This run uses the ASAP7 PDK with modified .lib files. The gates' delay, capacitance and power values were changed, so the results differ from those of the original ASAP7. The other PDK files (.lef, .gds, wire RC) are unchanged.

`config.mk`:
```
export PLATFORM = asap7
export DESIGN_NAME = seg_scan_ctrl_flat
export DESIGN_NICKNAME = d
export VERILOG_FILES = /design/src/rtl/seg_scan_if.sv /design/src/rtl/seg_scan_ctrl.sv /design/src/flat_wrapper.sv
export SDC_FILE = /design/constraint.sdc
export NUM_CORES = 1
export LEC_CHECK = 0
export ABC_AREA = 1
export BUFFER_PORTS_ARGS = -buffer_cell BUFx3_ASAP7_75t_R
export CAP_MARGIN = 15
export CORE_AREA = 1.5 1.5 11.7 11.9
export CORNER = WC
export CTS_CLUSTER_DIAMETER = 40
export DETAILED_ROUTE_END_ITERATION = 10
export DIE_AREA = 0 0 13.2 13.4
export GPL_TIMING_DRIVEN = 0
export PLACE_DENSITY = 0.88
export SETUP_SLACK_MARGIN = 20.0
export SYNTH_ARGS = -nofsm -noshare
export SYNTH_HDL_FRONTEND = slang
export SYNTH_SLANG_ARGS = --single-unit
export WC_NLDM_LIB_FILES = /design/modified/asap7sc7p5t_AO_RVT_SS_nldm_211120.lib /design/modified/asap7sc7p5t_INVBUF_RVT_SS_nldm_220122.lib /design/modified/asap7sc7p5t_OA_RVT_SS_nldm_211120.lib /design/modified/asap7sc7p5t_SIMPLE_RVT_SS_nldm_211120.lib /design/modified/asap7sc7p5t_SEQ_RVT_SS_nldm_220123.lib
```
`constraint.sdc`:
```
# times in ps, capacitances in fF
create_clock -name clk -period 370 [get_ports clk]
set_input_delay 0 -clock clk [delete_from_list [all_inputs] [get_ports clk]]
set_output_delay 0 -clock clk [all_outputs]
set_load 2 [all_outputs]
```
`src/rtl/seg_scan_if.sv`:
```
// Load channel of the 7-segment scan controller: a packed hex value plus
// decimal-point enables, moved with a valid/ready handshake.
interface seg_scan_if #(
  parameter int NUM_DIGITS = 4
);
  logic                      load_valid;
  logic                      load_ready;
  logic [4*NUM_DIGITS-1:0]   load_data;
  logic [NUM_DIGITS-1:0]     load_dp;

  modport master (output load_valid, output load_data, output load_dp, input load_ready);
  modport slave  (input load_valid, input load_data, input load_dp, output load_ready);
endinterface

```
`src/rtl/seg_scan_ctrl.sv`:
```
// Multiplexed common-anode 7-segment scanner. New values are double-buffered
// and only take effect at a frame boundary so a frame never mixes two values.
module seg_scan_ctrl #(
  parameter int NUM_DIGITS  = 4,
  parameter int REFRESH_DIV = 50000
) (
  input  logic                  clk,
  input  logic                  rst,
  seg_scan_if.slave             load_if,
  input  logic                  blank_lz_i,
  output logic [NUM_DIGITS-1:0] an_o,
  output logic [6:0]            seg_o,
  output logic                  dp_o
);
  localparam int IW = $clog2(NUM_DIGITS);
  localparam int PW = $clog2(REFRESH_DIV);
  localparam logic [PW-1:0]         PRE_MAX = PW'(REFRESH_DIV - 1);
  localparam logic [IW-1:0]         IDX_MAX = IW'(NUM_DIGITS - 1);
  localparam logic [NUM_DIGITS-1:0] AN_ONE  = {{(NUM_DIGITS-1){1'b0}}, 1'b1};

  logic [PW-1:0]           presc_q;
  logic [IW-1:0]           idx_q;
  logic                    pending_q;
  logic [4*NUM_DIGITS-1:0] pend_data_q, disp_data_q;
  logic [NUM_DIGITS-1:0]   pend_dp_q, disp_dp_q;
  logic [NUM_DIGITS-1:0]   an_q, an_d;
  logic [6:0]              seg_q, seg_d;
  logic                    dp_q, dp_d;

  logic                    tick, frame_end, xfer;
  logic [NUM_DIGITS-1:0]   lz_v;
  logic                    lz_run;
  logic [3:0]              nib;

  function automatic logic [6:0] dec7(input logic [3:0] h);
    case (h)
      4'h0: dec7 = 7'b1000000;
      4'h1: dec7 = 7'b1111001;
      4'h2: dec7 = 7'b0100100;
      4'h3: dec7 = 7'b0110000;
      4'h4: dec7 = 7'b0011001;
      4'h5: dec7 = 7'b0010010;
      4'h6: dec7 = 7'b0000010;
      4'h7: dec7 = 7'b1111000;
      4'h8: dec7 = 7'b0000000;
      4'h9: dec7 = 7'b0010000;
      4'hA: dec7 = 7'b0001000;
      4'hB: dec7 = 7'b0000011;
      4'hC: dec7 = 7'b1000110;
      4'hD: dec7 = 7'b0100001;
      4'hE: dec7 = 7'b0000110;
      default: dec7 = 7'b0001110;
    endcase
  endfunction

  assign tick              = (presc_q == PRE_MAX);
  assign frame_end         = tick && (idx_q == IDX_MAX);
  assign load_if.load_ready = !pending_q;
  assign xfer              = load_if.load_valid && !pending_q;

  always_ff @(posedge clk or posedge rst) begin
    if (rst) begin
      presc_q <= '0;
      idx_q   <= '0;
    end else begin
      presc_q <= tick ? '0 : presc_q + PW'(1);
      if (tick) idx_q <= (idx_q == IDX_MAX) ? '0 : idx_q + IW'(1);
    end
  end

  // xfer needs pending clear and apply needs it set, so the two never collide;
  // a load landing on frame_end therefore waits for the next frame.
  always_ff @(posedge clk or posedge rst) begin
    if (rst) begin
      pending_q   <= 1'b0;
      pend_data_q <= '0;
      pend_dp_q   <= '0;
      disp_data_q <= '0;
      disp_dp_q   <= '0;
    end else if (xfer) begin
      pending_q   <= 1'b1;
      pend_data_q <= load_if.load_data;
      pend_dp_q   <= load_if.load_dp;
    end else if (frame_end && pending_q) begin
      pending_q   <= 1'b0;
      disp_data_q <= pend_data_q;
      disp_dp_q   <= pend_dp_q;
    end
  end

  // lz_v[i] is set when nibbles i..top are all zero
  always_comb begin
    lz_v   = '0;
    lz_run = 1'b1;
    for (int i = NUM_DIGITS - 1; i >= 0; i--) begin
      lz_run  = lz_run & (disp_data_q[4*i +: 4] == 4'h0);
      lz_v[i] = lz_run;
    end
  end

  assign nib = disp_data_q[4*idx_q +: 4];

  always_comb begin
    an_d  = '1;
    seg_d = 7'h7f;
    dp_d  = 1'b1;
    if (presc_q != '0) begin
      an_d  = ~(AN_ONE << idx_q);
      seg_d = (blank_lz_i && (idx_q != '0) && lz_v[idx_q]) ? 7'h7f : dec7(nib);
      dp_d  = ~disp_dp_q[idx_q];
    end
  end

  always_ff @(posedge clk or posedge rst) begin
    if (rst) begin
      an_q  <= '1;
      seg_q <= 7'h7f;
      dp_q  <= 1'b1;
    end else begin
      an_q  <= an_d;
      seg_q <= seg_d;
      dp_q  <= dp_d;
    end
  end

  assign an_o  = an_q;
  assign seg_o = seg_q;
  assign dp_o  = dp_q;
endmodule
```
`src/flat_wrapper.sv`:
```
// flat-port wrapper written by rule: the top's interface ports become plain ports
module seg_scan_ctrl_flat 
#(
  parameter int NUM_DIGITS  = 4,
  parameter int REFRESH_DIV = 50000
)
  (clk, rst, blank_lz_i, an_o, seg_o, dp_o, load_if_load_valid, load_if_load_data, load_if_load_dp, load_if_load_ready);
  seg_scan_if #(.NUM_DIGITS(NUM_DIGITS)) load_if_i ();
  input  logic clk;
  input  logic rst;
  input  logic blank_lz_i;
  output logic [NUM_DIGITS-1:0] an_o;
  output logic [6:0] seg_o;
  output logic dp_o;
  input wire logic [$bits(load_if_i.load_valid)-1:0] load_if_load_valid;
  input wire logic [$bits(load_if_i.load_data)-1:0] load_if_load_data;
  input wire logic [$bits(load_if_i.load_dp)-1:0] load_if_load_dp;
  output wire logic [$bits(load_if_i.load_ready)-1:0] load_if_load_ready;
  assign load_if_i.load_valid = load_if_load_valid;
  assign load_if_i.load_data = load_if_load_data;
  assign load_if_i.load_dp = load_if_load_dp;
  assign load_if_load_ready = load_if_i.load_ready;
  seg_scan_ctrl #(.NUM_DIGITS(NUM_DIGITS), .REFRESH_DIV(REFRESH_DIV)) u_core (.clk(clk), .rst(rst), .load_if(load_if_i), .blank_lz_i(blank_lz_i), .an_o(an_o), .seg_o(seg_o), .dp_o(dp_o));
endmodule
```
`asap7_excerpts/config.mk`:
```
# Some lines of asap7/config.mk
# A value set with ?= is a default, which the design's own settings replace.
export DONT_USE_CELLS          = *x1p*_ASAP7* *xp*_ASAP7*
export DONT_USE_CELLS          += SDF* ICG*
export MIN_ROUTING_LAYER       ?= M2
export MIN_CLK_ROUTING_LAYER   ?= M4
export MAX_ROUTING_LAYER       ?= M7
```
`asap7_excerpts/tech.lef`:
```
# Some lines of asap7/lef/asap7_tech_1x_201209.lef
LAYER M1
  TYPE ROUTING ;
  DIRECTION VERTICAL ;
  PITCH 0.036 ;
  WIDTH 0.018 ;
END M1
LAYER M2
  TYPE ROUTING ;
  DIRECTION HORIZONTAL ;
  WIDTH 0.018 ;
  PITCH 0.045 0.036 ;
END M2
LAYER M3
  TYPE ROUTING ;
  DIRECTION VERTICAL ;
  PITCH 0.036 ;
  WIDTH 0.018 ;
END M3
LAYER M4
  TYPE ROUTING ;
  DIRECTION HORIZONTAL ;
  PITCH 0.048 ;
  WIDTH 0.024 ;
END M4
LAYER M5
  TYPE ROUTING ;
  DIRECTION VERTICAL ;
  PITCH 0.048 ;
  WIDTH 0.024 ;
END M5
LAYER M6
  TYPE ROUTING ;
  DIRECTION HORIZONTAL ;
  PITCH 0.064 ;
  WIDTH 0.032 ;
END M6
LAYER M7
  TYPE ROUTING ;
  DIRECTION VERTICAL ;
  PITCH 0.064 ;
  WIDTH 0.032 ;
  TYPE ROUTING ;
  DIRECTION VERTICAL ;
END M7
# Some lines of asap7/lef/asap7sc7p5t_28_R_1x_220121a.lef
SITE asap7sc7p5t
  CLASS CORE ;
  SIZE 0.054 BY 0.270 ;
END asap7sc7p5t
```
`asap7_excerpts/setRC.tcl`:
```
# Some lines of asap7/setRC.tcl
# Resistance in kohm and capacitance in fF, per um of wire. Final timing uses extracted values instead.
set_layer_rc -layer M2 -resistance 4.62311E-02 -capacitance 1.84542E-01
set_layer_rc -layer M3 -resistance 3.63251E-02 -capacitance 1.53955E-01
set_layer_rc -layer M4 -resistance 2.03083E-02 -capacitance 1.89434E-01
set_layer_rc -layer M5 -resistance 1.93005E-02 -capacitance 1.71593E-01
set_layer_rc -layer M6 -resistance 1.18619E-02 -capacitance 1.76146E-01
set_layer_rc -layer M7 -resistance 1.25311E-02 -capacitance 1.47030E-01
set_wire_rc -signal -resistance 3.23151E-02 -capacitance 1.73323E-01
set_wire_rc -clock -resistance 5.13971E-02 -capacitance 1.44549E-01
```
`asap7_excerpts/modified/cells.lib`:
```
/* Modified .lib (not the original ASAP7 values) */
/* Excerpt of the modified library that the flow read. It holds, for a selection of cell families,
   the type with the most instances after synthesis (run 1). It also covers part of the worst setup
   path after layout (run 1). Some of that path's arcs have their delay table, with only the index
   points near the path's slews and loads. Further tables are examples, with their first few index
   points only. All files have the units and conditions of the first. Everything else is left out.
   */
/* /design/modified/asap7sc7p5t_AO_RVT_SS_nldm_211120.lib (modified) */
library (asap7sc7p5t_AO_RVT_SS_nldm_211120) {
  delay_model : table_lookup;
  capacitive_load_unit (1,ff);
  leakage_power_unit : "1pW";
  time_unit : "1ps";
  voltage_unit : "1V";
  nom_voltage : 0.63;
  lu_table_template (delay_template_7x7_x1) {
    variable_1 : input_net_transition;
    variable_2 : total_output_net_capacitance;
  }
  cell (AO21x1_ASAP7_75t_R) {
    area : 0.08748;
    leakage_power () {
      value : 1563.66;
    }
    pin (Y) {
      direction : output;
      function : "(A1 * A2) + (B)";
      timing () {
        related_pin : "A1";
        timing_sense : positive_unate;
        timing_type : combinational;
        cell_rise (delay_template_7x7_x1) {
          index_1 ("5, 10");
          index_2 ("0.72, 1.44");
          values ( \
            "24.5304, 29.7503", \
            "25.7857, 31.0087" \
          );
        }
      }
    }
    pin (A1) {
      direction : input;
      capacitance : 0.699728;
    }
    pin (A2) {
      direction : input;
      capacitance : 0.718423;
    }
    pin (B) {
      direction : input;
      capacitance : 0.719632;
    }
  }
}
/* /design/modified/asap7sc7p5t_INVBUF_RVT_SS_nldm_220122.lib (modified) */
library (asap7sc7p5t_INVBUF_RVT_SS_nldm_211120) {
  lu_table_template (delay_template_7x7_x1) {
    variable_1 : input_net_transition;
    variable_2 : total_output_net_capacitance;
  }
  cell (BUFx2_ASAP7_75t_R) {
    area : 0.0729;
    leakage_power () {
      value : 1188.12;
    }
    pin (Y) {
      direction : output;
      function : "A";
    }
    pin (A) {
      direction : input;
      capacitance : 0.75975;
    }
  }
  cell (BUFx3_ASAP7_75t_R) {
    area : 0.08748;
    pin (Y) {
      direction : output;
      function : "A";
      timing () {
        related_pin : "A";
        timing_sense : positive_unate;
        timing_type : combinational;
        cell_rise (delay_template_7x7_x1) {
          index_1 ("10, 20, 40");
          index_2 ("5.76, 11.52, 23.04");
          values ( \
            "25.7243, 35.3406, 54.1951", \
            "28.5546, 38.1676, 57.0242", \
            "33.6606, 43.2667, 62.1487" \
          );
        }
      }
    }
    pin (A) {
      direction : input;
      capacitance : 0.88156;
    }
  }
  cell (INVx1_ASAP7_75t_R) {
    area : 0.04374;
    leakage_power () {
      value : 431.366;
    }
    pin (Y) {
      direction : output;
      function : "!A";
      timing () {
        related_pin : "A";
        timing_sense : negative_unate;
        timing_type : combinational;
        cell_fall (delay_template_7x7_x1) {
          index_1 ("5, 10, 20");
          index_2 ("0.72, 1.44, 2.88");
          values ( \
            "4.77945, 6.86742, 10.9799", \
            "5.92272, 7.95025, 12.1017", \
            "7.85957, 10.1853, 14.3126" \
          );
        }
      }
    }
    pin (A) {
      direction : input;
      capacitance : 0.873937;
    }
  }
}
/* /design/modified/asap7sc7p5t_OA_RVT_SS_nldm_211120.lib (modified) */
library (asap7sc7p5t_OA_RVT_SS_nldm_211120) {
  lu_table_template (delay_template_7x7_x1) {
    variable_1 : input_net_transition;
    variable_2 : total_output_net_capacitance;
  }
  power_lut_template (power_template_7x7_x1) {
    variable_1 : input_transition_time;
    variable_2 : total_output_net_capacitance;
  }
  cell (OAI21x1_ASAP7_75t_R) {
    area : 0.11664;
    leakage_power () {
      value : 1202.8;
    }
    pin (Y) {
      direction : output;
      function : "(!A1 * !A2) + (!B)";
      timing () {
        related_pin : "A2";
        timing_sense : negative_unate;
        timing_type : combinational;
        cell_fall (delay_template_7x7_x1) {
          index_1 ("20, 40, 80, 160");
          index_2 ("0.72, 1.44, 2.88");
          values ( \
            "9.69833, 11.8625, 15.9459", \
            "12.2756, 14.7739, 19.3617", \
            "16.0124, 19.2661, 24.8011", \
            "20.9826, 25.4327, 32.8068" \
          );
        }
      }
      internal_power () {
        related_pin : "B";
        when : "(!A1 * A2)";
        rise_power (power_template_7x7_x1) {
          index_1 ("5, 10, 20");
          index_2 ("0.72, 1.44, 2.88");
          values ( \
            "0.2499, 0.253027, 0.255771", \
            "0.245459, 0.248579, 0.253002", \
            "0.239468, 0.243671, 0.246619" \
          );
        }
      }
    }
    pin (A1) {
      direction : input;
      capacitance : 1.22361;
    }
    pin (A2) {
      direction : input;
      capacitance : 1.0405;
    }
    pin (B) {
      direction : input;
      capacitance : 1.3894;
    }
  }
}
/* /design/modified/asap7sc7p5t_SIMPLE_RVT_SS_nldm_211120.lib (modified) */
library (asap7sc7p5t_SIMPLE_RVT_SS_nldm_211120) {
  lu_table_template (delay_template_7x7_x1) {
    variable_1 : input_net_transition;
    variable_2 : total_output_net_capacitance;
  }
  power_lut_template (power_template_7x7_x1) {
    variable_1 : input_transition_time;
    variable_2 : total_output_net_capacitance;
  }
  cell (AND3x1_ASAP7_75t_R) {
    area : 0.08748;
    leakage_power () {
      value : 1387.18;
    }
    pin (Y) {
      direction : output;
      function : "(A * B * C)";
      timing () {
        related_pin : "A";
        timing_sense : positive_unate;
        timing_type : combinational;
        cell_rise (delay_template_7x7_x1) {
          index_1 ("5, 10");
          index_2 ("0.72, 1.44");
          values ( \
            "28.4794, 33.6603", \
            "29.5544, 34.7047" \
          );
        }
      }
    }
    pin (A) {
      direction : input;
      capacitance : 0.691322;
    }
    pin (B) {
      direction : input;
      capacitance : 0.644028;
    }
    pin (C) {
      direction : input;
      capacitance : 0.643032;
    }
  }
  cell (NAND2x1_ASAP7_75t_R) {
    area : 0.08748;
    leakage_power () {
      value : 734.328;
    }
    pin (Y) {
      direction : output;
      function : "(!A) + (!B)";
      timing () {
        related_pin : "A";
        timing_sense : negative_unate;
        timing_type : combinational;
        cell_rise (delay_template_7x7_x1) {
          index_1 ("40, 80, 160");
          index_2 ("0.72, 1.44");
          values ( \
            "18.6626, 22.4546", \
            "25.1982, 30.3737", \
            "34.2313, 41.332" \
          );
        }
      }
      internal_power () {
        related_pin : "B";
        rise_power (power_template_7x7_x1) {
          index_1 ("5, 10");
          index_2 ("0.72, 1.44, 2.88");
          values ( \
            "0.162576, 0.167661, 0.17136", \
            "0.155899, 0.162266, 0.166676" \
          );
        }
      }
    }
    pin (A) {
      direction : input;
      capacitance : 1.04514;
    }
    pin (B) {
      direction : input;
      capacitance : 1.04462;
    }
  }
  cell (NOR2x1_ASAP7_75t_R) {
    area : 0.08748;
    leakage_power () {
      value : 825.043;
    }
    pin (Y) {
      direction : output;
      function : "(!A * !B)";
    }
    pin (A) {
      direction : input;
      capacitance : 1.00602;
    }
    pin (B) {
      direction : input;
      capacitance : 1.02255;
    }
  }
  cell (NOR2x2_ASAP7_75t_R) {
    area : 0.1458;
    pin (Y) {
      direction : output;
      function : "(!A * !B)";
      timing () {
        related_pin : "A";
        timing_sense : negative_unate;
        timing_type : combinational;
        cell_fall (delay_template_7x7_x1) {
          index_1 ("40, 80, 160, 320");
          index_2 ("1.44, 2.88, 5.76, 11.52");
          values ( \
            "24.8927, 29.91, 38.0174, 52.7733", \
            "34.2839, 41.0122, 52.0068, 69.407", \
            "47.6556, 56.7847, 72.3893, 95.6796", \
            "67.2978, 79.7882, 100.815, 132.826" \
          );
        }
      }
    }
    pin (A) {
      direction : input;
      capacitance : 1.93684;
    }
    pin (B) {
      direction : input;
      capacitance : 2.06213;
    }
  }
  cell (OR3x1_ASAP7_75t_R) {
    area : 0.08748;
    leakage_power () {
      value : 985.427;
    }
    pin (Y) {
      direction : output;
      function : "(A) + (B) + (C)";
      timing () {
        related_pin : "A";
        timing_sense : positive_unate;
        timing_type : combinational;
        cell_rise (delay_template_7x7_x1) {
          index_1 ("5, 10");
          index_2 ("0.72, 1.44");
          values ( \
            "21.1759, 26.5405", \
            "23.0956, 28.4866" \
          );
        }
      }
    }
    pin (A) {
      direction : input;
      capacitance : 0.724916;
    }
    pin (B) {
      direction : input;
      capacitance : 0.674392;
    }
    pin (C) {
      direction : input;
      capacitance : 0.67508;
    }
  }
  cell (TIEHIx1_ASAP7_75t_R) {
    area : 0.04374;
    leakage_power () {
      value : 0.688397;
    }
    pin (H) {
      direction : output;
      function : "1";
    }
  }
  cell (XOR2x2_ASAP7_75t_R) {
    area : 0.16038;
    leakage_power () {
      value : 1876.17;
    }
    pin (Y) {
      direction : output;
      function : "(A * !B) + (!A * B)";
      timing () {
        related_pin : "A";
        timing_sense : positive_unate;
        timing_type : combinational;
        when : "!B";
        cell_rise (delay_template_7x7_x1) {
          index_1 ("5, 10");
          index_2 ("1.44, 2.88");
          values ( \
            "20.0859, 23.7985", \
            "20.9716, 24.6762" \
          );
        }
      }
    }
    pin (A) {
      direction : input;
      capacitance : 1.10143;
    }
    pin (B) {
      direction : input;
      capacitance : 1.1715;
    }
  }
}
/* /design/modified/asap7sc7p5t_SEQ_RVT_SS_nldm_220123.lib (modified) */
library (asap7sc7p5t_SEQ_RVT_SS_nldm_220123) {
  lu_table_template (delay_template_7x7) {
    variable_1 : input_net_transition;
    variable_2 : total_output_net_capacitance;
  }
  power_lut_template (passive_power_template_7x1) {
    variable_1 : input_transition_time;
  }
  cell (DFFASRHQNx1_ASAP7_75t_R) {
    area : 0.37908;
    leakage_power () {
      value : 4324.74;
    }
    pin (QN) {
      direction : output;
      function : "IQN";
      timing () {
        related_pin : "CLK";
        timing_sense : non_unate;
        timing_type : rising_edge;
        cell_rise (delay_template_7x7) {
          index_1 ("20, 40, 80, 160");
          index_2 ("2.88, 5.76, 11.52, 23.04");
          values ( \
            "69.7714, 84.9449, 111.323, 161.813", \
            "74.4763, 89.6553, 116.076, 166.624", \
            "81.8897, 97.0686, 123.483, 174.021", \
            "92.3692, 107.538, 133.952, 184.474" \
          );
        }
      }
    }
    pin (CLK) {
      direction : input;
      capacitance : 0.538138;
      internal_power () {
        when : "(!D * !RESETN * !SETN * !QN)";
        rise_power (passive_power_template_7x1) {
          index_1 ("5, 10, 20");
          values ( \
            "0.178305, 0.176985, 0.174893" \
          );
        }
      }
    }
    pin (D) {
      direction : input;
      capacitance : 0.654486;
    }
    pin (RESETN) {
      direction : input;
      capacitance : 0.872991;
    }
    pin (SETN) {
      direction : input;
      capacitance : 1.27275;
    }
    ff (IQN,IQNN) {
      clear : "!SETN";
      clocked_on : "CLK";
      next_state : "!D";
      preset : "!RESETN";
    }
  }
}
```
# results with the modified .lib
The excerpt's cells in the synthesized netlist (run 1)
Instances and area: NAND2x1 (count 85, area 7.436 sq um); INVx1 (count 82, area 3.587 sq um); DFFASRHQNx1 (count 71, area 26.915 sq um); OAI21x1 (count 66, area 7.698 sq um); NOR2x1 (count 22, area 1.925 sq um); XOR2x2 (count 11, area 1.764 sq um); BUFx2 (count 6, area 0.437 sq um); NOR2x2 (count 4, area 0.583 sq um); AND3x1 (count 4, area 0.350 sq um); AO21x1 (count 4, area 0.350 sq um); BUFx3 (count 3, area 0.262 sq um); OR3x1 (count 1, area 0.087 sq um); TIEHIx1 (count 1, area 0.044 sq um); types not in the excerpt (9) (count 69, area 8.617 sq um); all cells (count 429, area 60.055 sq um).

Cell delays on the worst setup path of the routed design (run 1)
Extracted parasitics: loads include the wires, and delays are computed at the effective capacitance, not at the whole load.

Path kind: reg-to-reg. Launch clock arrival: 82.0 ps.

Arc by arc: DFFASRHQNx1 (pins CLK -> QN, edge in and out rise -> rise, wire delay to the input 0.0 ps, input slew 48.4 ps, fanout 6, load 8.03 fF, cell delay 101.4 ps); NOR2x2 (pins A -> Y, edge in and out rise -> fall, wire delay to the input 0.6 ps, input slew 92.8 ps, fanout 4, load 4.34 fF, cell delay 49.3 ps); NAND2x1 (pins A -> Y, edge in and out fall -> rise, wire delay to the input 0.2 ps, input slew 50.7 ps, fanout 1, load 1.21 fF, cell delay 23.2 ps); NOR2x1 (pins B -> Y, edge in and out rise -> fall, wire delay to the input 0.1 ps, input slew 24.8 ps, fanout 1, load 1.21 fF, cell delay 20.6 ps); NAND2x1 (pins B -> Y, edge in and out fall -> rise, wire delay to the input 0.1 ps, input slew 22.0 ps, fanout 1, load 1.03 fF, cell delay 13.9 ps); INVx1 (pins A -> Y, edge in and out rise -> fall, wire delay to the input 0.1 ps, input slew 17.7 ps, fanout 1, load 2.20 fF, cell delay 11.8 ps); NAND2x2 (pins B -> Y, edge in and out fall -> rise, wire delay to the input 0.1 ps, input slew 15.7 ps, fanout 4, load 5.20 fF, cell delay 19.5 ps); BUFx3 (pins A -> Y, edge in and out rise -> rise, wire delay to the input 0.7 ps, input slew 38.2 ps, fanout 10, load 11.63 fF, cell delay 42.5 ps); OAI21x1 (pins A2 -> Y, edge in and out rise -> fall, wire delay to the input 1.0 ps, input slew 48.2 ps, fanout 1, load 1.97 fF, cell delay 17.4 ps); OAI21x1 (pins B -> Y, edge in and out fall -> rise, wire delay to the input 0.3 ps, input slew 23.5 ps, fanout 1, load 1.20 fF, cell delay 10.3 ps).

Data arrival time: 395.4 ps. Required time: 432.1 ps. Slack: 36.7 ps.

# results with the modified .lib
==> results list, run 1 <==
- Worst IR Drop VDD: roughly 1600 uV
* Final-layout fill cell count: between 400 and 500
- Most Crowded Layer GR: M3
- The slowest stage of the critical path is the DFFASRHQNx1 cell.
* Setup fix buffers added after clock tree synthesis: 0
- Total of buffers placed on input and output ports: 36
* Arrival time of the worst setup path: just under 400 ps
- Largest family of logic cells by synthesized area: simple AND/OR/NAND/NOR gates
* Initial DRC Count: about 110
- Unrepaired setup endpoints after global routing: no
- For this block, wires on M2 add up to around 370 um.
- In the final layout, flip-flops and latches occupy 26.9 um^2.
- Final-report max-slew violation count: 0
- Setup violations, final: 0
- In this run the critical register-to-register path is launched from u_core.presc_q[9]$_DFF_PP0_.
- Compared with the post-synthesis result, the final layout area differs by 28.1%.
* Vias in the first global route: 4008
- The worst hold path terminates at u_core.pending_q$_DFFE_PP0P_.
- Clock tree from TritonCTS: done
- Detailed routing placed a total of around 73 um of wire on M4.
- Maximum net fanout on the critical path: 10
- Vias after detailed routing: between 4k and 5k
* Path type of the worst setup path: register to register
- Ratio of cells with drive above 1 in the final layout: 33.5%
* Initial standard-cell utilization of the core: about 58%
- Height of the chip: around 13 um
- Prior to clock tree synthesis, the placed netlist has a worst setup slack of between 40 and 50 ps.
- Worst hold stages: 7
- Worst Path Required: 432 ps
* Leakage dissipation: approximately 630 nW
* Final period utilization: between 90 and 100%
- Critical Path Sink Type: register
- Synth Instances: 429
* Result of the run: completed
- Counting flops and latches in the post-synthesis netlist gives between 70 and 80.
- On the final layout, the worst clock skew is 8.24 ps.
- After clock tree synthesis, the clock-pin slew on the worst setup and hold paths is a little over 50 ps.
- Antenna violation net count after detailed routing: 0
- Area fraction in compound gates after synthesis: between 15 and 20%
- The worst register-to-register path ends at u_core.disp_dp_q[2]$_DFFE_PP0P_.
- At the end of routability-driven placement, the weighted congestion stood at just over 0.5.
- The total overflow left after global routing is 0.
* M4 GRT Util: roughly 2.2%
- For the pin with the worst max-slew slack, the measured transition is roughly 210 ps.
- Total routing resource utilization after global routing: under 10%
- Measured against its own limit, the worst slew margin works out to 34.8%.
* Final instance area: 77.0 um^2
* Delay of the slowest cell on the worst path: between 100 and 150 ps
* FF-to-FF path depth: 9
* Maximum number of pins on one net before global-route repair: 42
- In this run the core area contains 38 standard-cell rows.
- Once detailed placement completed, the half-perimeter wirelength came to between 700 and 800 um.
- The setup check on the worst reg-to-reg path leaves a slack of around 37 ps.
* Worst-skew pair later-pin latency: approximately 83 ps
- For this design the ratio of total power to cell area is roughly 3500 nW/um^2.
* Post-synthesis share of cell area spent on xor and xnor gates: under 10%
- Area taken by multi-input logic gates: 27.8 um^2
- Area of the core: 104 um^2
* Standard cell area after detailed placement: 68.9 um^2
- The clock passes through at most 2 buffers.
* Crit path cell chain: NOR2x2 > NAND2x1 > NOR2x1 > NAND2x1 > INVx1 > NAND2x2 > BUFx3 > OAI21x1 > OAI21x1
- GR Util M2: between 10% and 20%
* Drt wl/cell: approximately 1.5 um
* Fin nets: roughly 660
- Across the run, the number of max-cap violations was 0.
- Buffer cell driving the clock tree root: BUFx2
- In the routed layout, each cell is associated on average with a via count of 5.79.
- The first global-routing pass estimated 1.87 mm of wire.
- After Yosys synthesis, full adders, half adders and majority gates account for 0% of the synthesized area.
- In the global route stage, M3 resource usage came out at ~18%.
- Sequential elements use between 40% and 50% of the synthesized area.
* Number of warnings reported in the yosys synthesis log: 1
- PnR worst setup slack: between 30 and 40 ps
- For this run, the top clock speed supported by timing is between 3 and 4 GHz.
- Avg Cell Area, Syn: between 0.1 and 0.15 um^2
- Clock buffers created by TritonCTS: 9
- Clock period minus worst slack: around 330 ps
- Synth cell types: 22
* Min-Delay Startpoint: load_if_load_valid
- In this run the count of I/O pins placed on the die edge is 37.
- Post-CTS Resized: 0
- Combined area of all synthesized cells: ~60 um^2
- Die outline width: ~13 um
- Type of the tightest min-delay check: input port to register
- Wire segments on M3 add up to approximately 620 um in the final route.
* Final TNS setup: 0 ps
- H-tree Lvls: 3
* Drt total wl: about 1.1 mm
- Drt pass-1 iters: 3
- The repair_antennas step left the layout with diodes totalling 0.
* Die area: around 180 um^2
* Fin. Hold Viols: 0
- For this run, design rule violations remaining after detail routing come to 0.
- CTS saw a little over 70 sinks.
- Element type at the critical path start: register
* Simple-gate portion of the synthesized area: between 20% and 30%
[worst max path at each step]
stage | slack (ps) | to | startpoint | depth (start not counted)
after floorplan | 58 | u_core.an_o[0]$_DFF_PP1_ | rst | 1
after global placement | -13 | u_core.seg_o[5]$_DFF_PP1_ | rst | 2
after detailed placement | 46 | u_core.disp_dp_q[2]$_DFFE_PP0P_ | u_core.presc_q[9]$_DFF_PP0_ | 9
after CTS | 38 | u_core.idx_q[1]$_DFFE_PP0P_ | u_core.presc_q[9]$_DFF_PP0_ | 6
after global routing | 27 | u_core.disp_dp_q[2]$_DFFE_PP0P_ | u_core.presc_q[9]$_DFF_PP0_ | 9
final | 37 | u_core.disp_dp_q[2]$_DFFE_PP0P_ | u_core.presc_q[9]$_DFF_PP0_ | 9
[stage by stage]
step | hold slack (ps) | util [%] | std cells | power, mW
final | 7.19 | 73.9 | 718 | 0.266
after global routing | 3.39 | 73.9 | 718 | 0.275
after CTS | 2.53 | 73.8 | 717 | 0.264
after detailed placement | 23.7 | 66.2 | 612 | 0.143
after global placement | 23.1 | 65.7 | 611 | 0.142
after floorplan | 2.86 | - | 499 | 0.136
[registers in the layout, indices dropped and copies added, names as in the netlist]
name and flops:
u_core.idx_q 2, u_core.presc_q 16, u_core.pend_dp_q 4, u_core.pend_data_q 16, u_core.an_o 4, u_core.seg_o 7, u_core.dp_o 1, u_core.disp_dp_q 4
u_core.disp_data_q 16, u_core.pending_q 1
[critical path, delay by kind of cell (launching register included)]
kind / cells / cell delay [ps]
compound gates: 2 / 28
buf+inv: 2 / 54
simple gates: 5 / 127
flops: 1 / 101
[where the power goes]
group | switching, mW | leakage, nW | internal (mW)
logic | 0.0211 | 445 | 0.0208
clock network | 0.0780 | 14.0 | 0.0323
registers | 0.00661 | 171 | 0.107
total | 0.106 | 630 | 0.160
[metal layers]
| metal | up-vias | share of wire, % |
|---|---|---|
| M1 | 1660 | - |
| M2 | 2256 | 34 |
| M3 | 213 | 57 |
| M4 | 25 | 6.7 |
| M5 | 0 | 2.3 |
| M6 | 0 | 0 |
| M7 | - | 0 |
[layout make-up]
| class | count | area share (%) |
|---|---|---|
| plain buffers | 13 | 1.67 |
| well taps | 76 | 2.88 |
| clock inverters | 4 | 0.360 |
| clock buffers | 12 | 1.52 |
| repair buffers | 127 | 13.2 |
| multi-input cells | 256 | 36.2 |
| flip-flops and latches | 71 | 35.0 |
| inverters | 88 | 5.19 |
| tie cells | 71 | 4.04 |
[cell usage after synthesis (all sizes together)]
cell type	n	area share [%]
AND2	1	0.24
AND3	4	0.58
AND4	3	0.51
AO21	4	0.58
BUF	13	2.1
DFFASRHQN	71	45
INV	88	6.6
NAND2	97	15
NAND3	16	4.3
NOR2	26	4.2
OA21	24	4.1
OAI21	66	13
OAI22	3	0.73
OR3	1	0.15
TIEHI	1	0.073
XOR2	11	2.9
[cell families (layout without fill, tap and decap cells)]
family	after synthesis	after routing
and+or+nand+nor	148	148
AOI/OAI and AO/OA	97	97
xor gates and xnor gates	11	11
other	1	71
DFF	71	71
buffers and inverters	101	244
[cell usage in the layout, fill, tap and decap left out, types with 3 or more instances in the layout]
cell         synthesis  layout
TIEHIx1              1      71
OA21x2              24      24
NOR2x1              22      22
INVx3                0       4
OAI22x1              3       3
XOR2x2              11      11
AO21x1               4       4
OAI21x1             66      66
NAND2x1             85      85
AND3x1               4       4
AND4x1               3       3
BUFx2                6     106
BUFx3                3      39
BUFx6f               4       4
NOR2x2               4       4
INVx1               82      81
INVx2                5       6
NAND3x1             16      16
DFFASRHQNx1         71      71
NAND2x2             12      12
[repair_timing]
item / CTS / global route
setup endpoints to repair: 0 / 0
hold endpoints to repair: 65 / 3
hold buffers: 89 / 1
No activity file was read; power rests on OpenSTA's default activity.
==> inputs of run 2 (changes only) <==
--- a/config.mk
+++ b/config.mk
@@ -13,7 +13,6 @@
 export CTS_CLUSTER_DIAMETER = 40
 export DETAILED_ROUTE_END_ITERATION = 10
 export DIE_AREA = 0 0 13.2 13.4
-export GPL_TIMING_DRIVEN = 0
 export PLACE_DENSITY = 0.88
 export SETUP_SLACK_MARGIN = 20.0
 export SYNTH_ARGS = -nofsm -noshare
==> constraint.sdc (replaced) <==
# times in ps, capacitances in fF
create_clock -name clk -period 430 [get_ports clk]
set_input_delay 0 -clock clk [delete_from_list [all_inputs] [get_ports clk]]
set_output_delay 0 -clock clk [all_outputs]
set_load 2 [all_outputs]
# results with the modified .lib
==> results list, run 2 (synthesis results as in run 1) <==
* Drt total wl: 1.05 mm
- Number of placed I/O pins: 37
- Prior to clock tree synthesis, the placed netlist has a worst setup slack of just over 90 ps.
- In this run the static leakage power is 608 nW.
* Final instance area: ~76 um^2
- The tool flagged a number of max-cap violations equal to 0.
- Largest delay contributor family on the critical path: simple AND/OR/NAND/NOR gates
* Clock tree from TritonCTS: done
- Setup repair after global routing left no endpoint under its margin.
- The first global-routing pass estimated 1.84 mm of wire.
- The critical path starts at u_core.presc_q[9]$_DFF_PP0_.
- Total power: between 0.2 and 0.25 mW
- Summing all placed instances gives a cell area of about 68 um^2.
* Top flop regs: u_core.disp_data_q: 16 flops, u_core.pend_data_q: 16 flops, u_core.presc_q: 16 flops
* Critical Path Sink Type: register
* Growth of design area from synthesis to finish: 25.9%
* Total routing resource utilization after global routing: between 7 and 8%
* Maximum number of buffers from clock root to sink: 2
* Number of sinks on the clock net: 71
- Ratio of cells with drive above 1 in the final layout: roughly a third
* Final period utilization: about 80%
- In the detailed route, the total length drawn on M4 is between 70 and 80 um.
- Wire length on M3: 567 um
- Area taken by multi-input logic gates: ~28 um^2
- The run finished, with violations left.
* Final-report max-slew violation count: 0
- Fin Hold WS: -0.542 ps
- Fill cells in the final layout number roughly 500.
- RR Startpoint: u_core.presc_q[9]$_DFF_PP0_
- Buffers plus inverters on the worst setup path: 2
* Vias in the first global route: a little over 4k
- On the final layout, the worst clock skew is roughly 10 ps.
- The detailed router finished its first iteration with between 100 and 150 violations.
* Maximum clock frequency: 2.84 GHz
- Vias after detailed routing: 4077
- The min-delay analysis places its worst path in the category input port to async pin.
- Global placer's final weighted congestion: between 0.5 and 0.6
- On the worst path, the slowest cell contributes a delay of a little under 100 ps.
- Drt pass-1 iters: 3
* Setup violations, final: 0
* Buffer cell driving the clock tree root: BUFx2
- The die is roughly 13 um tall.
- Total of buffers placed on input and output ports: 36
* Number of antenna repair diodes: 0
- The initial utilization of the core area, before any placement, comes to between 50 and 60%.
- Leaving out fill and tap cells, the most frequent cells in the layout are BUFx2 (101), NAND2x1 (85), INVx1 (81).
* Post-layout instance count excluding filler cells: around 700
- Floorplan row count: 38
- Fin. Hold Viols: 2
* Die outline width: about 13 um
- Dividing the detail-routed wire length by the instance count gives 1.48 um.
* Die area: between 150 and 200 um^2
- For the worst setup path, the data arrival time is 428 ps.
- The library cell used most frequently in the layout, excluding fill and tap cells, is BUFx2.
- After detailed placement, the design holds a cell count of approximately 610.
- Clock buffers created by TritonCTS: 9
* Worst-skew pair later-pin latency: approximately 85 ps
- Fin nets: between 600 and 700
- The count of nets left with antenna violations once routing finished came out at 0.
* Fraction of the core area covered by cells at the end of the flow: between 70 and 80%
* Total power per unit cell area: 2970 nW/um^2
- Measured against its own limit, the worst slew margin works out to a little over a third.
- Walking the worst path, the cells encountered are NOR2x2 > NAND2x1 > NOR2x1 > NAND2x1 > INVx1 > NAND2x2 > INVx2 > NAND2x2 > OAI21x1.
- Routed via count divided by cell count: around 5.8
- Transition at the pin with the smallest max-transition slack: ~200 ps
- For this run, design rule violations remaining after detail routing come to 0.
- Worst IR Drop VDD: about 1300 uV
* PnR worst setup slack: 78.0 ps
- Entering global routing, the biggest net connects 41 pins.
* Clock period minus worst slack: 352 ps
- The checks that failed: negative hold slack.
- Area of the core: ~100 um^2
- Final TNS setup: 0 ps
- The H-tree generated during clock tree synthesis spans 3 levels.
* GRT overflow: 0
* Sum of routed wire segments on M2: around 380 um
* Area taken by flip-flops and latches: 26.9 um^2
- The slowest stage of the critical path is the DFFASRHQNx1 cell.
- Maximum net fanout on the critical path: 20
* CTS clk-pin slew, worst paths: roughly 53 ps
- The wire-length estimate of the detail-placed layout is roughly 720 um.
- Element type at the critical path start: register
- Path type of the worst setup path: register to register
- STA puts the critical path data required time at a little over 500 ps.
## run 2: cell count changes in the layout (fill, tap and decap cells not counted), sizes merged
cell,delta
BUF,-10
INV,+1
## run 2: final cells by class
cell class              instances  area share, %
clock inverters                 5          0.463
repair buffers                131           13.5
flip-flops and latches         71           35.6
inverters                      88           5.27
multi-input cells             256           36.8
well taps                      76           2.93
clock buffers                  11           1.33
tie cells                      71           4.11
## run 2: repair_timing
| item | in CTS | in global routing |
|---|---|---|
| hold endpoints to repair | 62 | 0 |
| resized for setup | 0 | 0 |
| setup buffers | 0 | 0 |
| hold buffers | 87 | 0 |
## run 2: worst paths after layout
kind                                                      end  slack (ps)  cells past startpoint
max                        u_core.disp_data_q[15]$_DFFE_PP0P_          78                      9
min                               u_core.presc_q[8]$_DFF_PP0_        -0.5                      4
max reg2reg                u_core.disp_data_q[15]$_DFFE_PP0P_          78                      9
min reg2reg                 u_core.disp_data_q[4]$_DFFE_PP0P_          49                      1
max in group asynchronous         u_core.presc_q[3]$_DFF_PP0_         278                      5
min in group clk                 u_core.pending_q$_DFFE_PP0P_           4                      7
## run 2: where the power goes
part / internal, mW / switching [mW]
combinational: 0.0171 / 0.0173
clock: 0.0248 / 0.0667
sequential: 0.0919 / 0.00578
## run 2: worst reg2reg max path: stages, from the launching register on
cell         delay (ps)
DFFASRHQNx1          99
NOR2x2               49
NAND2x1              23
NOR2x1               20
NAND2x1              14
INVx1                12
NAND2x2              30
INVx2                15
NAND2x2              60
OAI21x1              22
## run 2: routing by layer
layer | vias to the layer above | GRT usage [%] | part of all wire (%)
M4 | 22 | 1.92 | 7.2
M7 | - | 0 | 0
M5 | 0 | 2.37 | 2.7
M3 | 179 | 17.1 | 54
M2 | 2234 | 16.2 | 36
M1 | 1642 | - | -
M6 | 0 | 0 | 0
==> inputs of run 3 (changes only) <==
--- a/config.mk
+++ b/config.mk
@@ -5,15 +5,15 @@
 export SDC_FILE = /design/constraint.sdc
 export NUM_CORES = 1
 export LEC_CHECK = 0
-export ABC_AREA = 1
+export ABC_AREA = 0
 export BUFFER_PORTS_ARGS = -buffer_cell BUFx3_ASAP7_75t_R
 export CAP_MARGIN = 15
-export CORE_AREA = 1.5 1.5 11.7 11.9
+export CORE_AREA = 1.5 1.5 11 11.2
 export CORNER = WC
 export CTS_CLUSTER_DIAMETER = 40
 export DETAILED_ROUTE_END_ITERATION = 10
-export DIE_AREA = 0 0 13.2 13.4
-export PLACE_DENSITY = 0.88
+export DIE_AREA = 0 0 12.5 12.7
+export PLACE_DENSITY = 0.87
 export SETUP_SLACK_MARGIN = 20.0
 export SYNTH_ARGS = -nofsm -noshare
 export SYNTH_HDL_FRONTEND = slang
==> constraint.sdc (replaced) <==
# times in ps, capacitances in fF
create_clock -name clk -period 340 [get_ports clk]
set_input_delay 0 -clock clk [delete_from_list [all_inputs] [get_ports clk]]
set_output_delay 0 -clock clk [all_outputs]
set_load 2 [all_outputs]
# results with the modified .lib
==> results list, run 3 <==
- Result of the run: finished with violations
* Failing checks: negative setup slack
* Number of placed I/O pins: 37
- Tightest slew margin relative to the limit: between 60 and 70%
- In this run the core area contains 35 standard-cell rows.
- In this design, the stage delay of the slowest critical-path cell is 85 ps.
* Worst IR Drop VDD: roughly 2200 uV
- Final period utilization: 124%
- Growth of design area from synthesis to finish: 47.1%
- The later pin in the worst-skew pair is clocked with a latency of 86 ps.
* Element type at the critical path start: register
- Dominant cells by area after synthesis: DFFASRHQNx1 (52%), AND2x2 (7.1%), NAND2x1 (5.1%), OA21x2 (4.8%), AOI21x1 (4.5%)
- In the routed design, unresolved DRC markers number 0.
- The die covers approximately 160 um^2.
* Crit path cell chain: BUFx3 > OR3x1 > OR2x6 > OR4x1 > BUFx8 > AND2x2 > AOI21x1
* Final-layout fill cell count: approximately 280
- Setup total negative slack on the finished layout was measured at -2328 ps.
- After legalization and detailed placement, the total HPWL measured around 680 um.
- Total power: 0.284 mW
- For this configuration, the core starts out at a cell density of between 50 and 60%.
* Antenna violation net count after detailed routing: 0
- Fin. Hold Viols: 0
* Buffers plus inverters on the worst setup path: 2
- Drt wl/cell: around 1.9 um
- Fraction of the core area covered by cells at the end of the flow: about 85%
- Dividing the detail-routed via count by the number of cells gives 6.43.
- Async S/R FF share, synth: 100%
- Top_reg_cell synth: DFFASRHQNx1
- The first global-routing pass estimated around 1.9 mm of wire.
* Path type of the worst setup path: register to register
- Entering global routing, the biggest net connects 41 pins.
- Buffer cell driving the clock tree root: BUFx2
- Final Skew: 11.3 ps
- Largest delay contributor family on the critical path: simple AND/OR/NAND/NOR gates
* Number of warnings reported in the yosys synthesis log: 1
- The number of max-slew violations in the final report came to 0.
- TritonCTS built the clock tree.
- Area taken by flip-flops and latches: ~27 um^2
* Maximum number of buffers from clock root to sink: 2
- Die outline width: 12.5 um
- Maximum net fanout on the critical path: 11
- Maximum Capacitance Violations: 0
* Total routing resource utilization after global routing: a little under a tenth
* Top flop regs: u_core.disp_data_q: 16 flops, u_core.pend_data_q: 16 flops, u_core.presc_q: 16 flops
- After synthesis, the largest area contributor takes up around 52% of total cell area.
* Synth Instances: 310
* Largest area contributor in the netlist: DFFASRHQNx1
- Critical Path Sink Type: register
- Synth cell types: 34
- Vias after detailed routing: 4254
- The routed design could run at a clock period as short as approximately 420 ps.
* Number of antenna repair diodes: 0
- The net count of the finished layout is 611.
- Total of buffers placed on input and output ports: 36
- Post-layout instance count excluding filler cells: 662
- Data on the critical path is required at its endpoint by approximately 400 ps.
- Clock-pin slew was measured on the worst setup and hold paths at approximately 55 ps.
- By instance count, the leading cell after synthesis is DFFASRHQNx1.
* Drt total wl: between 1 and 1.5 mm
- Slowest library cell on the worst path: OR4x1
- Area of the core: ~89 um^2
- Counting every sink on the clock net gives approximately 70.
- Arrival time of the worst setup path: around 480 ps
* Global placer's final weighted congestion: around 0.56
- Unrepaired setup endpoints after global routing: yes
* Ratio of cells with drive above 1 in the final layout: a little under three fifths
- For this design the ratio of total power to cell area is approximately 3800 nW/um^2.
- Clock buffers created by TritonCTS: 9
* GRT overflow: 0
- Height of the chip: 12.7 um
- Cell count after placement: roughly 530
* Drt pass-1 iters: 4
* Area taken by multi-input logic gates: between 20 and 25 um^2
- Leading cell type in the layout, fill and taps excluded: BUFx2
* Yosys reg bits: between 70 and 80
- For the pin with the worst max-slew slack, the measured transition is between 100 and 150 ps.
- In this run, the number of DRC markers left after iteration 0 of detailed routing was 135.
* Most used cells in the layout excluding fill and tap cells: BUFx2 (146), DFFASRHQNx1 (71), TIEHIx1 (71)
- Prior to clock tree synthesis, the placed netlist has a worst setup slack of -64.8 ps.
- Counting instances in the post-synthesis netlist gives the leading cell types as DFFASRHQNx1 (71), AND2x2 (42), NAND2x1 (30).
- Setup violations remaining at the end of the flow were counted as 44.
* H-tree Lvls: 3
* Type of the tightest min-delay check: input port to register
* Combined area of all synthesized cells: 51.4 um^2
* Sequential cell area fraction in the yosys report: about 52%
* Maximum clock frequency: roughly 2.4 GHz
- Vias in the first global route: between 3k and 4k
- In this run the static leakage power is 794 nW.
- Avg Cell Area, Syn: about 0.17 um^2
- PnR worst setup slack: -83.0 ps
==> run 3: cell types whose count changed after synthesis, sizes merged, moves of 16 or more <==
cell   change
INV       -70
OAI21     -61
NAND2     -67
NOR2      -24
AOI21     +20
NAND3     -16
AND2      +41
==> run 3: per-layer routing <==
layer / wire length, um / part of all wire [%] / up-vias / track usage (%)
M7: 0 / 0 / - / 0
M1: - / - / 1551 / -
M6: 0 / 0 / 0 / 0
M3: 701 / 57 / 312 / 21.0
M5: 30 / 2.4 / 0 / 2.20
M4: 113 / 9.2 / 36 / 2.48
M2: 388 / 31 / 2355 / 18.2
==> run 3: layout make-up <==
type	instances	share of cell area, %
Sequential cell	71	35.6
Multi-Input combinational cell	207	31.8
Timing Repair Buffer	208	22.7
Tie cell	71	4.11
Tap cell	70	2.70
Clock buffer	11	1.31
Inverter	18	1.18
Clock inverter	5	0.424
Timing Repair inverter	1	0.116
==> run 3: power by group <==
group | leakage (nW) | switching [mW] | internal (mW)
logic | 611 | 0.0232 | 0.0220
registers | 171 | 0.00773 | 0.116
clock network | 12.1 | 0.0850 | 0.0296
total | 794 | 0.116 | 0.168
==> run 3: stage by stage <==
| step | hold slack (ps) | cell area (um^2) |
|---|---|---|
| after floorplan | 8.92 | 54.7 |
| after global placement | 26.2 | 63.8 |
| after detailed placement | 26.3 | 63.8 |
| after CTS | 10.6 | 73.9 |
| after global routing | 5.29 | 75.6 |
| final | 9.10 | 75.6 |
==> run 3: cells by family (layout without fill, tap and decap cells) <==
group	count (synthesis)	in the layout	synth area share (%)
xor gates and xnor gates	10	10	3.12
adders and majority gates	1	1	0.255
buffers and inverters	31	243	3.43
DFF	71	71	52.4
AOI/OAI and AO/OA	78	78	19.9
other	1	71	0.0851
and+or+nand+nor	118	118	20.8
==> run 3: timing repair <==
item / CTS / global route
endpoints found under the setup margin: 46 / 46
gates cloned: 3 / 2
setup buffers: 12 / 14
gates resized for setup: 32 / 27
endpoints found under the hold margin: 53 / 0
hold buffers: 89 / 0
pin swaps: 11 / 25
==> run 3: worst reg2reg max path, stage by stage (launching register included) <==
cell,delay (ps)
DFFASRHQNx1,74
BUFx3,28
OR3x1,58
OR2x6,52
OR4x1,85
BUFx8,45
AND2x2,32
AOI21x1,25
==> run 3: final timing paths <==
kind,slack [ps],startpoint,end,depth (start not counted)
max,-83,u_core.presc_q[2]$_DFF_PP0_,u_core.disp_data_q[6]$_DFFE_PP0P_,7
min,9,load_if_load_data[3],u_core.pend_data_q[3]$_DFFE_PP0P_,6
max reg2reg,-83,u_core.presc_q[2]$_DFF_PP0_,u_core.disp_data_q[6]$_DFFE_PP0P_,7
min reg2reg,62,u_core.pend_data_q[2]$_DFFE_PP0P_,u_core.disp_data_q[2]$_DFFE_PP0P_,1
max in group asynchronous,207,rst,u_core.presc_q[0]$_DFF_PP0_,7
min in group asynchronous,19,rst,u_core.disp_data_q[13]$_DFFE_PP0P_,6
